This design was run with modified .lib files in place of the original ASAP7 PDK's. Gate delays, capacitances and power were changed (see the excerpt below), so these are not the results of the original ASAP7. The PDK's .lef, .gds and wire RC files are unchanged.

$ cat src/rtl/run_monitor.sv
// Finish detection, run counters and an in-order store-trace FIFO for the pipelined core.
// Gating outputs are combinational from pc; counters and trace state update one edge later.
module run_monitor #(
  parameter int DEPTH = 16,
  parameter int CNT_W = 32
) (
  input  logic             clk,
  input  logic             reset,
  input  logic [31:0]      pc,
  input  logic [31:0]      pc_finished,
  input  logic             memwrite,
  input  logic [31:0]      dataadr,
  input  logic [31:0]      writedata,
  input  logic             flushD,
  input  logic             stallD,
  output logic             finish,
  output logic             cpu_en,
  output logic             dmem_we,
  output logic [CNT_W-1:0] cycle_cnt,
  output logic [CNT_W-1:0] instr_cnt,
  output logic [CNT_W-1:0] store_cnt,
  output logic             trace_valid,
  input  logic             trace_ready,
  output logic [31:0]      trace_addr,
  output logic [31:0]      trace_data,
  output logic             overflow
);

  localparam int AW = (DEPTH > 1) ? $clog2(DEPTH) : 1;
  localparam logic [AW:0] FULL_OCC = (AW+1)'(DEPTH);

  logic          hit;
  logic          done_r;
  logic          running;
  logic          store_acc;
  logic          pop;
  logic          push;
  logic          full;
  logic [AW-1:0] rd_ptr;
  logic [AW-1:0] wr_ptr;
  logic [AW:0]   occ;
  logic [63:0]   mem [DEPTH];
  logic [63:0]   last_head;
  logic [63:0]   head;

  assign hit       = (pc == pc_finished);
  assign finish    = done_r | hit;
  assign cpu_en    = ~finish;
  assign dmem_we   = memwrite & ~finish;
  assign running   = ~finish;
  assign store_acc = running & memwrite;

  assign trace_valid = (occ != '0);
  assign full        = (occ == FULL_OCC);
  assign pop         = trace_valid & trace_ready;
  // A pop in the same cycle frees the slot, so a full FIFO still accepts.
  assign push        = store_acc & (~full | pop);

  assign head       = trace_valid ? mem[rd_ptr] : last_head;
  assign trace_addr = head[63:32];
  assign trace_data = head[31:0];

  always_ff @(posedge clk) begin
    if (reset) begin
      done_r    <= 1'b0;
      cycle_cnt <= '0;
      instr_cnt <= '0;
      store_cnt <= '0;
      overflow  <= 1'b0;
      rd_ptr    <= '0;
      wr_ptr    <= '0;
      occ       <= '0;
      last_head <= '0;
    end else begin
      if (hit)
        done_r <= 1'b1;
      if (running && cycle_cnt != '1)
        cycle_cnt <= cycle_cnt + 1'b1;
      if (running && !flushD && !stallD && instr_cnt != '1)
        instr_cnt <= instr_cnt + 1'b1;
      if (store_acc && store_cnt != '1)
        store_cnt <= store_cnt + 1'b1;
      if (store_acc && !push)
        overflow <= 1'b1;
      if (trace_valid)
        last_head <= mem[rd_ptr];
      if (push)
        wr_ptr <= wr_ptr + 1'b1;
      if (pop)
        rd_ptr <= rd_ptr + 1'b1;
      if (push && !pop)
        occ <= occ + 1'b1;
      else if (pop && !push)
        occ <= occ - 1'b1;
    end
  end

  // Storage is not reset; occupancy alone decides which entries are live.
  always_ff @(posedge clk) begin
    if (push)
      mem[wr_ptr] <= {dataadr, writedata};
  end

endmodule

$ cat config.mk
export PLATFORM = asap7
export DESIGN_NAME = run_monitor
export DESIGN_NICKNAME = d
export VERILOG_FILES = /design/src/rtl/run_monitor.sv
export SDC_FILE = /design/constraint.sdc
export NUM_CORES = 1
export LEC_CHECK = 0
export ABC_AREA = 1
export BC_NLDM_LIB_FILES = /design/modified/asap7sc7p5t_AO_RVT_FF_nldm_211120.lib /design/modified/asap7sc7p5t_INVBUF_RVT_FF_nldm_220122.lib /design/modified/asap7sc7p5t_OA_RVT_FF_nldm_211120.lib /design/modified/asap7sc7p5t_SIMPLE_RVT_FF_nldm_211120.lib /design/modified/asap7sc7p5t_SEQ_RVT_FF_nldm_220123.lib
export BUFFER_PORTS_ARGS = -buffer_cell BUFx2_ASAP7_75t_R
export CAP_MARGIN = 20
export CORE_MARGIN = 2
export CORE_UTILIZATION = 28
export CORNER = BC
export CTS_CLUSTER_DIAMETER = 5
export DETAILED_ROUTE_END_ITERATION = 7
export GPL_TIMING_DRIVEN = 1
export HOLD_SLACK_MARGIN = 10.0
export PLACE_DENSITY = 0.55
export REMOVE_ABC_BUFFERS = 1
export SLEW_MARGIN = 30
export SYNTH_ARGS = -nofsm -noshare
export SYNTH_HDL_FRONTEND = slang
export SYNTH_SLANG_ARGS = --single-unit
$ cat constraint.sdc
# times in ps, capacitances in fF
create_clock -name clk -period 316 [get_ports clk]
set_input_delay 47.4 -clock clk [delete_from_list [all_inputs] [get_ports clk]]
set_output_delay 47.4 -clock clk [all_outputs]
set_load 5 [all_outputs]
$ cat asap7_excerpts/config.mk
# Excerpt of asap7/config.mk
# The design's config.mk overrides what is set with ?=.
export DONT_USE_CELLS          = *x1p*_ASAP7* *xp*_ASAP7*
export DONT_USE_CELLS          += SDF* ICG*
export IO_PLACER_H             ?= M4
export IO_PLACER_V             ?= M5
export MIN_ROUTING_LAYER       ?= M2
export MIN_CLK_ROUTING_LAYER   ?= M4
export MAX_ROUTING_LAYER       ?= M7
$ cat asap7_excerpts/tech.lef
# Excerpt of asap7/lef/asap7_tech_1x_201209.lef
LAYER M2
  TYPE ROUTING ;
  DIRECTION HORIZONTAL ;
  WIDTH 0.018 ;
  PITCH 0.045 0.036 ;
END M2
LAYER M3
  TYPE ROUTING ;
  DIRECTION VERTICAL ;
  PITCH 0.036 ;
  WIDTH 0.018 ;
END M3
LAYER M4
  TYPE ROUTING ;
  DIRECTION HORIZONTAL ;
  PITCH 0.048 ;
  WIDTH 0.024 ;
END M4
LAYER M5
  TYPE ROUTING ;
  DIRECTION VERTICAL ;
  PITCH 0.048 ;
  WIDTH 0.024 ;
END M5
LAYER M6
  TYPE ROUTING ;
  DIRECTION HORIZONTAL ;
  PITCH 0.064 ;
  WIDTH 0.032 ;
END M6
LAYER M7
  TYPE ROUTING ;
  DIRECTION VERTICAL ;
  PITCH 0.064 ;
  WIDTH 0.032 ;
  TYPE ROUTING ;
  DIRECTION VERTICAL ;
END M7
# Excerpt of asap7/lef/asap7sc7p5t_28_R_1x_220121a.lef
SITE asap7sc7p5t
  CLASS CORE ;
  SIZE 0.054 BY 0.270 ;
END asap7sc7p5t
$ cat asap7_excerpts/setRC.tcl
# Excerpt of asap7/setRC.tcl
# kohm/um and fF/um, for estimates until the routed wires are extracted.
set_layer_rc -layer M2 -resistance 4.62311E-02 -capacitance 1.84542E-01
set_layer_rc -layer M3 -resistance 3.63251E-02 -capacitance 1.53955E-01
set_layer_rc -layer M4 -resistance 2.03083E-02 -capacitance 1.89434E-01
set_layer_rc -layer M5 -resistance 1.93005E-02 -capacitance 1.71593E-01
set_layer_rc -layer M6 -resistance 1.18619E-02 -capacitance 1.76146E-01
set_layer_rc -layer M7 -resistance 1.25311E-02 -capacitance 1.47030E-01
set_wire_rc -signal -resistance 3.23151E-02 -capacitance 1.73323E-01
set_wire_rc -clock -resistance 5.13971E-02 -capacitance 1.44549E-01
$ cat asap7_excerpts/modified/cells.lib
/* modified .lib (not the original values) */
/* Excerpt of the modified library that the flow read. Cells: for some kinds of gate, the type with
   the most total area after synthesis. It also covers part of the worst setup path after layout.
   Delay tables are given for some arcs of that path, cut to the rows and columns near its slews and
   loads. Where several tables fit an arc's edges, the slowest sets its delay; tables that set no
   delay on this path are left out. Further tables are examples, with their first few index points
   only. Units and nominal conditions, the same in each file, are given once. Everything else is
   left out. */
/* /design/modified/asap7sc7p5t_AO_RVT_FF_nldm_211120.lib (modified) */
library (asap7sc7p5t_AO_RVT_FF_nldm_211120) {
  delay_model : table_lookup;
  capacitive_load_unit (1,ff);
  leakage_power_unit : "1pW";
  time_unit : "1ps";
  voltage_unit : "1V";
  nom_voltage : 0.77;
  lu_table_template (delay_template_7x7_x1) {
    variable_1 : input_net_transition;
    variable_2 : total_output_net_capacitance;
  }
  power_lut_template (power_template_7x7_x1) {
    variable_1 : input_transition_time;
    variable_2 : total_output_net_capacitance;
  }
  cell (AO21x1_ASAP7_75t_R) {
    area : 0.08748;
    leakage_power () {
      value : 54.9501;
    }
    pin (Y) {
      direction : output;
      function : "(A1 * A2) + (B)";
      max_capacitance : 46.08;
      timing () {
        related_pin : "B";
        timing_sense : positive_unate;
        timing_type : combinational;
        when : "(!A1 * A2)";
        cell_fall (delay_template_7x7_x1) {
          index_1 ("5, 10, 20");
          index_2 ("1.44, 2.88");
          values ( \
            "15.9671, 19.494", \
            "17.0054, 20.5219", \
            "18.968, 22.5057" \
          );
        }
      }
      internal_power () {
        related_pin : "B";
        when : "(!A1 * !A2)";
        rise_power (power_template_7x7_x1) {
          index_1 ("5, 10, 20");
          index_2 ("0.72, 1.44, 2.88");
          values ( \
            "0.135774, 0.142161, 0.1477", \
            "0.129254, 0.13451, 0.140244", \
            "0.125437, 0.130202, 0.136257" \
          );
        }
      }
    }
    pin (A1) {
      direction : input;
      capacitance : 0.613808;
    }
    pin (A2) {
      direction : input;
      capacitance : 0.627831;
    }
    pin (B) {
      direction : input;
      capacitance : 0.628118;
    }
  }
}
/* /design/modified/asap7sc7p5t_INVBUF_RVT_FF_nldm_220122.lib (modified) */
library (asap7sc7p5t_INVBUF_RVT_FF_nldm_211120) {
  lu_table_template (delay_template_7x7_x1) {
    variable_1 : input_net_transition;
    variable_2 : total_output_net_capacitance;
  }
  cell (BUFx2_ASAP7_75t_R) {
    area : 0.0729;
    leakage_power () {
      value : 59.1454;
    }
    pin (Y) {
      direction : output;
      function : "A";
      max_capacitance : 92.16;
    }
    pin (A) {
      direction : input;
      capacitance : 0.542419;
    }
  }
  cell (BUFx6f_ASAP7_75t_R) {
    area : 0.1458;
    pin (Y) {
      direction : output;
      function : "A";
      max_capacitance : 184.32;
      timing () {
        related_pin : "A";
        timing_sense : positive_unate;
        timing_type : combinational;
        cell_fall (delay_template_7x7_x1) {
          index_1 ("5, 10, 20, 40");
          index_2 ("2.88, 5.76, 11.52");
          values ( \
            "10.7291, 12.2296, 14.751", \
            "12.2959, 13.7854, 16.3254", \
            "15.1254, 16.6379, 19.1314", \
            "19.1863, 20.7828, 23.3919" \
          );
        }
      }
    }
    pin (A) {
      direction : input;
      capacitance : 1.25317;
    }
  }
  cell (INVx1_ASAP7_75t_R) {
    area : 0.04374;
    leakage_power () {
      value : 23.1575;
    }
    pin (Y) {
      direction : output;
      function : "!A";
      max_capacitance : 46.08;
      timing () {
        related_pin : "A";
        timing_sense : negative_unate;
        timing_type : combinational;
        cell_rise (delay_template_7x7_x1) {
          index_1 ("10, 20");
          index_2 ("1.44, 2.88, 5.76");
          values ( \
            "6.49158, 9.31527, 14.939", \
            "8.5504, 11.895, 17.5216" \
          );
        }
      }
    }
    pin (A) {
      direction : input;
      capacitance : 0.909342;
    }
  }
}
/* /design/modified/asap7sc7p5t_OA_RVT_FF_nldm_211120.lib (modified) */
library (asap7sc7p5t_OA_RVT_FF_nldm_211120) {
  lu_table_template (delay_template_7x7_x1) {
    variable_1 : input_net_transition;
    variable_2 : total_output_net_capacitance;
  }
  power_lut_template (power_template_7x7_x1) {
    variable_1 : input_transition_time;
    variable_2 : total_output_net_capacitance;
  }
  cell (OA211x2_ASAP7_75t_R) {
    area : 0.11664;
    pin (Y) {
      direction : output;
      function : "(A1 * B * C) + (A2 * B * C)";
      max_capacitance : 92.16;
      timing () {
        related_pin : "A2";
        timing_sense : positive_unate;
        timing_type : combinational;
        cell_rise (delay_template_7x7_x1) {
          index_1 ("10, 20");
          index_2 ("1.44, 2.88");
          values ( \
            "11.8666, 13.5545", \
            "13.5377, 15.2142" \
          );
        }
      }
    }
    pin (A1) {
      direction : input;
      capacitance : 0.530343;
    }
    pin (A2) {
      direction : input;
      capacitance : 0.559011;
    }
    pin (B) {
      direction : input;
      capacitance : 0.428277;
    }
    pin (C) {
      direction : input;
      capacitance : 0.438316;
    }
  }
  cell (OAI21x1_ASAP7_75t_R) {
    area : 0.11664;
    leakage_power () {
      value : 77.8384;
    }
    pin (Y) {
      direction : output;
      function : "(!A1 * !A2) + (!B)";
      max_capacitance : 46.08;
      internal_power () {
        related_pin : "B";
        when : "(!A1 * A2)";
        rise_power (power_template_7x7_x1) {
          index_1 ("5, 10, 20");
          index_2 ("0.72, 1.44, 2.88");
          values ( \
            "0.578347, 0.58953, 0.605084", \
            "0.564949, 0.571697, 0.585955", \
            "0.565109, 0.57023, 0.575566" \
          );
        }
      }
    }
    pin (A1) {
      direction : input;
      capacitance : 1.21443;
    }
    pin (A2) {
      direction : input;
      capacitance : 1.05734;
    }
    pin (B) {
      direction : input;
      capacitance : 1.35131;
    }
  }
}
/* /design/modified/asap7sc7p5t_SIMPLE_RVT_FF_nldm_211120.lib (modified) */
library (asap7sc7p5t_SIMPLE_RVT_FF_nldm_250407) {
  lu_table_template (delay_template_7x7) {
    variable_1 : input_net_transition;
    variable_2 : total_output_net_capacitance;
  }
  cell (AND2x2_ASAP7_75t_R) {
    area : 0.08748;
    cell_leakage_power : 66.7143;
    leakage_power () {
      value : 66.7143;
    }
    pin (Y) {
      direction : output;
      function : "(A * B)";
      max_capacitance : 92.16;
      timing () {
        related_pin : "A";
        timing_sense : positive_unate;
        timing_type : combinational;
        cell_rise (delay_template_7x7) {
          index_1 ("5, 10, 20");
          index_2 ("1.44, 2.88, 5.76");
          values ( \
            "9.23567, 10.8171, 13.5451", \
            "9.85213, 11.432, 14.1564", \
            "10.9523, 12.5406, 15.273" \
          );
        }
      }
    }
    pin (A) {
      direction : input;
      capacitance : 0.531595;
    }
    pin (B) {
      direction : input;
      capacitance : 0.54239;
    }
  }
  cell (FAx1_ASAP7_75t_R) {
    area : 0.20412;
    cell_leakage_power : 71.2607;
    leakage_power () {
      value : 71.2607;
    }
    pin (CON) {
      direction : output;
      function : "(!A * !B) + (!A * !CI) + (!B * !CI)";
      max_capacitance : 46.08;
      timing () {
        related_pin : "A";
        timing_sense : negative_unate;
        timing_type : combinational;
        cell_rise (delay_template_7x7) {
          index_1 ("5, 10");
          index_2 ("0.72, 1.44");
          values ( \
            "15.1698, 19.2521", \
            "16.6324, 20.7284" \
          );
        }
      }
    }
    pin (SN) {
      direction : output;
      function : "(A * B * !CI) + (A * !B * CI) + (!A * B * CI) + (!A * !B * !CI)";
      max_capacitance : 46.08;
    }
    pin (A) {
      direction : input;
      capacitance : 1.85938;
    }
    pin (B) {
      direction : input;
      capacitance : 2.0402;
    }
    pin (CI) {
      direction : input;
      capacitance : 1.50267;
    }
  }
  cell (NAND2x1_ASAP7_75t_R) {
    area : 0.08748;
    cell_leakage_power : 50.3857;
    leakage_power () {
      value : 50.3857;
    }
    pin (Y) {
      direction : output;
      function : "(!A) + (!B)";
      max_capacitance : 46.08;
      timing () {
        related_pin : "A";
        timing_sense : negative_unate;
        timing_type : combinational;
        cell_rise (delay_template_7x7) {
          index_1 ("10, 20, 40");
          index_2 ("0.72, 1.44");
          values ( \
            "8.45458, 10.2674", \
            "11.0649, 13.2218", \
            "14.8432, 17.6153" \
          );
        }
      }
    }
    pin (A) {
      direction : input;
      capacitance : 1.46741;
    }
    pin (B) {
      direction : input;
      capacitance : 1.46955;
    }
  }
  cell (NOR2x1_ASAP7_75t_R) {
    area : 0.08748;
    cell_leakage_power : 32.5698;
    leakage_power () {
      value : 32.5698;
    }
    pin (Y) {
      direction : output;
      function : "(!A * !B)";
      max_capacitance : 46.08;
      timing () {
        related_pin : "A";
        timing_sense : negative_unate;
        timing_type : combinational;
        cell_rise (delay_template_7x7) {
          index_1 ("5, 10, 20");
          index_2 ("0.72, 1.44, 2.88");
          values ( \
            "5.07968, 6.49394, 9.26006", \
            "5.9921, 7.4515, 10.2315", \
            "7.16759, 8.9076, 11.9966" \
          );
        }
      }
    }
    pin (A) {
      direction : input;
      capacitance : 1.24196;
    }
    pin (B) {
      direction : input;
      capacitance : 1.25878;
    }
  }
  cell (OR2x2_ASAP7_75t_R) {
    area : 0.08748;
    cell_leakage_power : 91.8471;
    leakage_power () {
      value : 91.8471;
    }
    pin (Y) {
      direction : output;
      function : "(A) + (B)";
      max_capacitance : 92.16;
      timing () {
        related_pin : "A";
        timing_sense : positive_unate;
        timing_type : combinational;
        cell_rise (delay_template_7x7) {
          index_1 ("5, 10, 20");
          index_2 ("1.44, 2.88, 5.76");
          values ( \
            "10.9984, 12.812, 16.0091", \
            "12.2002, 14.0091, 17.2121", \
            "14.4651, 16.274, 19.4685" \
          );
        }
      }
    }
    pin (A) {
      direction : input;
      capacitance : 0.528189;
    }
    pin (B) {
      direction : input;
      capacitance : 0.526279;
    }
  }
  cell (XOR2x2_ASAP7_75t_R) {
    area : 0.16038;
    cell_leakage_power : 67.8196;
    leakage_power () {
      value : 67.8196;
    }
    pin (Y) {
      direction : output;
      function : "(A * !B) + (!A * B)";
      max_capacitance : 92.16;
      timing () {
        related_pin : "A";
        timing_sense : non_unate;
        timing_type : combinational;
        cell_rise (delay_template_7x7) {
          index_1 ("5, 10, 20");
          index_2 ("1.44, 2.88");
          values ( \
            "22.7668, 25.3148", \
            "24.2129, 26.765", \
            "26.7281, 29.2823" \
          );
        }
      }
    }
    pin (A) {
      direction : input;
      capacitance : 0.936076;
    }
    pin (B) {
      direction : input;
      capacitance : 1.01684;
    }
  }
}
/* /design/modified/asap7sc7p5t_SEQ_RVT_FF_nldm_220123.lib (modified) */
library (asap7sc7p5t_SEQ_RVT_FF_nldm_220123) {
  lu_table_template (delay_template_7x7) {
    variable_1 : input_net_transition;
    variable_2 : total_output_net_capacitance;
  }
  power_lut_template (passive_power_template_7x1) {
    variable_1 : input_transition_time;
  }
  cell (DFFHQNx1_ASAP7_75t_R) {
    area : 0.2916;
    leakage_power () {
      value : 61.7862;
    }
    pin (QN) {
      direction : output;
      function : "IQN";
      max_capacitance : 46.08;
    }
    pin (CLK) {
      direction : input;
      capacitance : 0.615972;
      internal_power () {
        when : "(!D * !QN)";
        fall_power (passive_power_template_7x1) {
          index_1 ("5, 10");
          values ( \
            "0.992716, 0.984703" \
          );
        }
      }
    }
    pin (D) {
      direction : input;
      capacitance : 0.733193;
    }
    ff (IQN,IQNN) {
      clocked_on : "CLK";
      next_state : "!D";
    }
  }
  cell (DFFHQNx3_ASAP7_75t_R) {
    area : 0.32076;
    pin (QN) {
      direction : output;
      function : "IQN";
      max_capacitance : 92.16;
      timing () {
        related_pin : "CLK";
        timing_sense : non_unate;
        timing_type : rising_edge;
        cell_fall (delay_template_7x7) {
          index_1 ("5, 10");
          index_2 ("2.88, 5.76, 11.52");
          values ( \
            "43.2864, 47.9839, 55.331", \
            "44.6525, 49.349, 56.6975" \
          );
        }
      }
    }
    pin (CLK) {
      direction : input;
      capacitance : 0.616165;
    }
    pin (D) {
      direction : input;
      capacitance : 0.733536;
    }
    ff (IQN,IQNN) {
      clocked_on : "CLK";
      next_state : "!D";
    }
  }
}
The following results are with the modified .lib, not the original.
# Word-level counts from Yosys, hierarchy flattened
# Memory sizes are Yosys's and may differ from the RTL's. A register that Yosys moved wholly into a read port is not among the register bits.
# Cells that the tools add are included.
# classes
n_addsub,7
eq_ne,5
muxes,7
n_bitwise,7
n_reduce_logical,14
# ops
op,count
$add 32x1->32 const B,3
$ne 32x32->1 const B,3
$mux 64,1
$eq 32x32->1,1
$mux 5,2
$add 4x1->4 const B,2
$logic_and 1x1->1,8
$mux 4,2
$add 5x1->5 const B,1
$eq 5x5->1 const B,1
$reduce_bool 5->1,1
$sub 5x1->5 const B,1
$logic_not 1->1,4
$and 1x1->1,3
$mux 1,2
$not 1->1,2
$or 1x1->1,2
$reduce_bool 2->1,1
# totals
register_bits,175
mem_bits_rw,1024
inputBits,134
output_inout_bits,165
wordCells,50
mem_count,1
# mem_list
name,depth,width,read_ports,rd_clocked_by_memory_dff,wr,line_no,text
mem,16,64,1,1,1,42,logic [63:0] mem [DEPTH];

# Longest topological paths before layout
# depth
depth_word,9
ltp_mapped,17
ltp_nobuf,16

# Least setup slack after synthesis
# Ideal clock, no wire load.
# synth_path
path_kind,input -> register
from,input port pc[0]
to,register occ[2]
setup_time_ps,13.0
arrival_time_ps,224.8
required_ps,303.0
slack_ps,78.3
path_stages,13
n_path_buf,1
cell_sequence,AND2x2 -> OAI22x1 -> NOR2x1 -> AND2x2 -> NAND2x1 -> OAI21x1 -> BUFx12f -> NOR3x2 -> AND2x2 -> FAx1 -> FAx1 -> INVx1 -> OA21x2
# synth_via
elab_chain_len,8
elab_cells_between_ends,10
classes_between,eq/ne: 1; mux: 1; bitwise: 4; reduce/logical: 4
# synth_lines
item,line_no,text
start: declaration,9,"input logic [31:0] pc,"
$eq 32x32->1 *,46,assign hit = (pc == pc_finished);
$or 1x1->1 *,47,assign finish = done_r | hit;
named net finish,16,"output logic finish,"
$not 1->1 *,50,assign running = ~finish;
$and 1x1->1 *,51,assign store_acc = running & memwrite;
$and 1x1->1 *,57,assign push = store_acc & (~full | pop);
$logic_not 1->1,93,else if (pop && !push)
$logic_and 1x1->1,93,
$reduce_bool 2->1 (no line),--,
end signal: assignment,92,occ <= occ + 1'b1;
end signal: assignment,94,occ <= occ - 1'b1;
end: declaration,41,logic [AW:0] occ;
# Mark *: on every way through the listed nets, which the timed path passes. The rest lies on a longest branch.
# A chain may end at the register's enable or synchronous reset.

# Cells and area after synthesis, for the excerpt's cell types
# synth_cell_usage
lib_cell,count,area_um2
DFFHQNx1,1203,350.795
OAI21x1,1691,197.238
AO21x1,695,60.799
INVx1,1192,52.138
NOR2x1,507,44.352
BUFx2,415,30.254
NAND2x1,280,24.494
AND2x2,225,19.683
OA211x2,64,7.465
BUFx6f,34,4.957
XOR2x2,22,3.528
OR2x2,17,1.487
FAx1,2,0.408
types not in the excerpt (22),947,106.347
all cells,7294,903.945

# Worst setup path after layout, arc by arc
# Extracted parasitics: loads include the wires, and delays are computed at the effective capacitance, not at the whole load.
# layout_path_start
path_kind,register -> output
launch_clk_at_ps,93.7
# layout_arcs
lib_cell,pins,edge_in_out,input_wire_delay_ps,input_slew_ps,fanout,output_load_fF,cell_delay_ps
DFFHQNx3,CLK to QN,rise to fall,0.0,8.7,2,3.82,45.8
BUFx6f,A to Y,fall to fall,0.1,20.9,2,4.22,15.9
BUFx6f,A to Y,fall to fall,0.2,7.0,3,7.43,13.0
BUFx12f,A to Y,fall to fall,0.8,10.1,6,12.30,12.2
BUFx6f,A to Y,fall to fall,8.3,27.5,1,2.67,16.5
BUFx12f,A to Y,fall to fall,0.3,6.0,15,14.95,11.9
AO21x1,A2 to Y,fall to fall,3.2,15.1,1,0.79,15.2
AO21x1,B to Y,fall to fall,0.1,7.3,1,2.85,19.6
NAND2x1,A to Y,fall to rise,0.6,16.9,1,0.72,10.3
OA211x2,A2 to Y,rise to rise,0.0,10.6,1,1.36,11.8
OAI21x1,A2 to Y,rise to fall,0.2,7.5,2,2.84,6.3
INVx1,A to Y,fall to rise,0.5,10.4,1,1.44,6.5
BUFx6f,A to Y,rise to rise,0.2,8.5,1,5.32,12.3
# layout_path_end
arrival_time_ps,306.1
required_ps,268.6
slack_ps,-37.5

The following results are with the modified .lib, not the original.
==> flow_summary.toml <==
[power]
power_mw = 40.35
switchingPower_mw = 9.165
p_leak_nw = 492.0
power_density_nw_per_um2 = 36510
ir_drop_mv = 12.33
p_sw_frac = 0.2271
combPwrFrac = 0.265
intPower_mw = 31.19
seqPwrFrac = 0.248
power.share.clock = 0.487

[timing]
final.setup_skew_ps = 14.17
slew_viol_final = 0
hold_violations = 0
rsz0062_at_grt = "yes"
setup_viol = 64
max_clock_freq_ghz = 2.829
fin_crit_ps = 353.5
whs_ps = 24.54
timing.final.crit_share = 1.119
relSlewSlack = 0.2801
tightest_slew_ps = 230.4
layout_setup_ws_ps = -37.52

[final_layout]
nets = 8206
drive_gt1_frac = 0.2552
diodes = 0
area_growth_pct = 22.27
final_cells = 8862
final_area_um2 = 1105

[logic_synthesis]
yosys_warnings = 1
postSynthCellCount = 7294
synth_top_cell_by_area = "DFFHQNx1"
syn_area_um2 = 903.9
synth-seq-area-share = 0.3881
synth_top_area_frac = 0.3881
synthFlopType = "DFFHQNx1"
synthTopCellsByArea = "DFFHQNx1, OAI21x1, AO21x1"
async_reset_ff_frac = 0
avgSynthCellArea_um2 = 0.1239
synth_cell_types = 35
ys_seq_elements = 1203

[min_path]
hold_path.startpoint = "writedata[24]"
min_to = "mem[7][24]$_DFFE_PP_"
min_path_type = "in -> reg"
hold-path-cell-count = 7

[die]
core_area_um2 = 3203
die_x_um = 60.82
dieArea_um2 = 3699
fp.dieH_um = 60.82
num_io_pins = 299
num_rows = 209
start_util = 0.2823

[placement]
placedCellCount = 7864
place_ws_ps = 37.19
gp_congestion = 0.5550
io_buffers = 298
place_area_um2 = 921.3
hpwl_um = 16090

[worst_setup_path]
crit_slowest_cell = "DFFHQNx3"
cp.arrival_ps = 306
critPathLaunchType = "register"
path_depth = 12
slowest_delay_ps = 46
crit_family = "buffers and inverters"
critPathRequiredTime_ps = 269
crit_chain = "BUFx6f, BUFx6f, BUFx12f, BUFx6f, BUFx12f, AO21x1, AO21x1, NAND2x1, OA211x2, OAI21x1, INVx1, BUFx6f"
critPathMostFrequentCell = "BUFx6f"
worstRegToRegCells = 7
path_class = "reg -> out"
r2r-end = "mem[3][40]$_DFFE_PP_"
r2r_slack_ps = 49
regToRegStartpoint = "occ[0]$_SDFFE_PP0P_"
cp-end-kind = "output pin"
cp_num_buf_inv = 7
cp_max_fo = 15

[drt]
remaining_drc_errors = 0
dr_wl_m3_um = 12640
vias_per_cell = 7.742
ant_nets = 0
vias = 68610
finalWirelength_um = 26460
drt-initial-drc-count = 985
wl_m2_um = 10580
route.m4.wl_um = 2623
detail_route.first_pass.iterations = 7
wire_per_inst_um = 2.986

[global_route]
track_usage = 0.08151
grt_pass1_wl_um = 37450
grt_max_degree = 105
overflow = 0
grt_pass1_vias = 60200

[clock_tree]
clockBufferDepth = 4
cts_buffers = 203
clk_latency_ps = 95
cts.sinks = 1203
h-tree-depth = 4
cts_tree = "built"
cts.clk_slew.worst_paths_ps = 9
clockRootBuffer = "BUFx16f"

[outcome]
status = "complete, but fails checks"
violations = "negative setup slack"

[run]
maxCapViolations = 0
[registers in the layout (all words and copies together) (netlist names), named ones only]
register   count
cycle_cnt     32
done_r         1
instr_cnt     32
last_head     64
mem         1024
occ            5
overflow       1
rd_ptr         4
store_cnt     32
wr_ptr         4
[power groups by stage]
stage	Combinational, mW	Clock, mW	Sequential, mW
after global routing	11.1	20.0	10.0
after detailed placement	8.11	0	10.2
after CTS	9.65	19.7	10.0
after floorplan	6.12	0	10.3
final	10.7	19.6	10.0
after global placement	8.09	0	10.2
[final cells by class]
type                            instances  area (um2)
Clock buffer                          286       106.4
Clock inverter                         82       7.567
Fill cell                           14610        2097
Inverter                             1207       53.68
Multi-Input combinational cell       4262       448.5
Sequential cell                      1203       350.9
Tap cell                              629       18.34
Timing Repair Buffer                 1192       119.8
Timing Repair inverter                  1     0.08748
[cell usage after synthesis, drive strengths merged, types with 22 or more instances]
cell    instances
OAI21        1691
AND3          166
XOR2           22
NOR2          509
OA21          146
NAND2         280
AO21          695
INV          1207
OAI22         136
AND2          225
DFFHQN       1203
AO221          64
AOI21         157
OA211          64
BUF           622
AO32           56
[how the worst max path moves through the flow]
stage              from               endpoint  slack, ps
3_3_place_gp   register         trace_addr[29]         39
3_5_place_dp      pc[4]  mem[12][51]$_DFFE_PP_         37
6_report       register         trace_addr[29]        -38
5_1_grt        register         trace_addr[29]        -47
4_1_cts        register         trace_data[29]        -43
2_1_floorplan  register         trace_addr[10]      -5634
[placed cells by master, fill, tap and decap left out, types with 11 or more instances in the layout]
cell type,count
OAI22x1,136
BUFx12f,64
INVx2,48
AO21x1,690
DFFHQNx1,1199
AND3x1,159
NOR2x2,17
AND2x2,225
BUFx4f,17
AO32x1,56
BUFx24,219
AO221x1,64
AND4x1,11
OAI21x1,1691
BUFx6f,213
AOI21x1,157
NAND2x1,276
XOR2x2,22
BUFx16f,22
OA21x2,146
INVx1,1181
NOR2x1,492
INVx6,11
OA211x2,64
BUFx2,676
BUFx3,252
INVx4,32
OR2x2,16
[what timing repair did]
action,in CTS,in global routing
hold buffers,437,0
endpoints found under the setup margin,65,65
pin swaps,34,72
gates resized for setup,306,145
cloned,29,25
setup buffers,39,104
hold endpoints to repair,1087,0
[cell families after synthesis]
family / Yosys count / share of synthesized area
xor+xnor: 22 / 0.003903
buf+inv: 1829 / 0.1171
simple gates: 1229 / 0.1205
flops: 1203 / 0.3881
compound gates: 3009 / 0.3699
fa+ha+maj: 2 / 0.0004516
[metrics by stage]
| stage | util | TNS, ps |
|---|---|---|
| after CTS | 0.3392 | -2292 |
| final | 0.3451 | -1830 |
| after global placement | 0.2877 | 0 |
| after detailed placement | 0.2877 | 0 |
| after floorplan | - | -1103680 |
| after global routing | 0.3451 | -2501 |
[worst register-to-register path, stage delays in order (launching register included)]
cell and delay, ps:
DFFHQNx2 42, AND2x2 15, AND3x1 20, OR5x2 45, BUFx24 24, BUFx24 22, OAI21x1 78, OAI21x1 6
[metal layers]
metal	track usage	vias up	part of all wire
M1	-	25440	-
M2	0.1949	38900	0.40
M3	0.1644	3802	0.48
M4	0.02251	473	0.099
M5	0.01353	0	0.023
M6	0	0	0
M7	0	-	0
(Power assumes the default switching activity.)
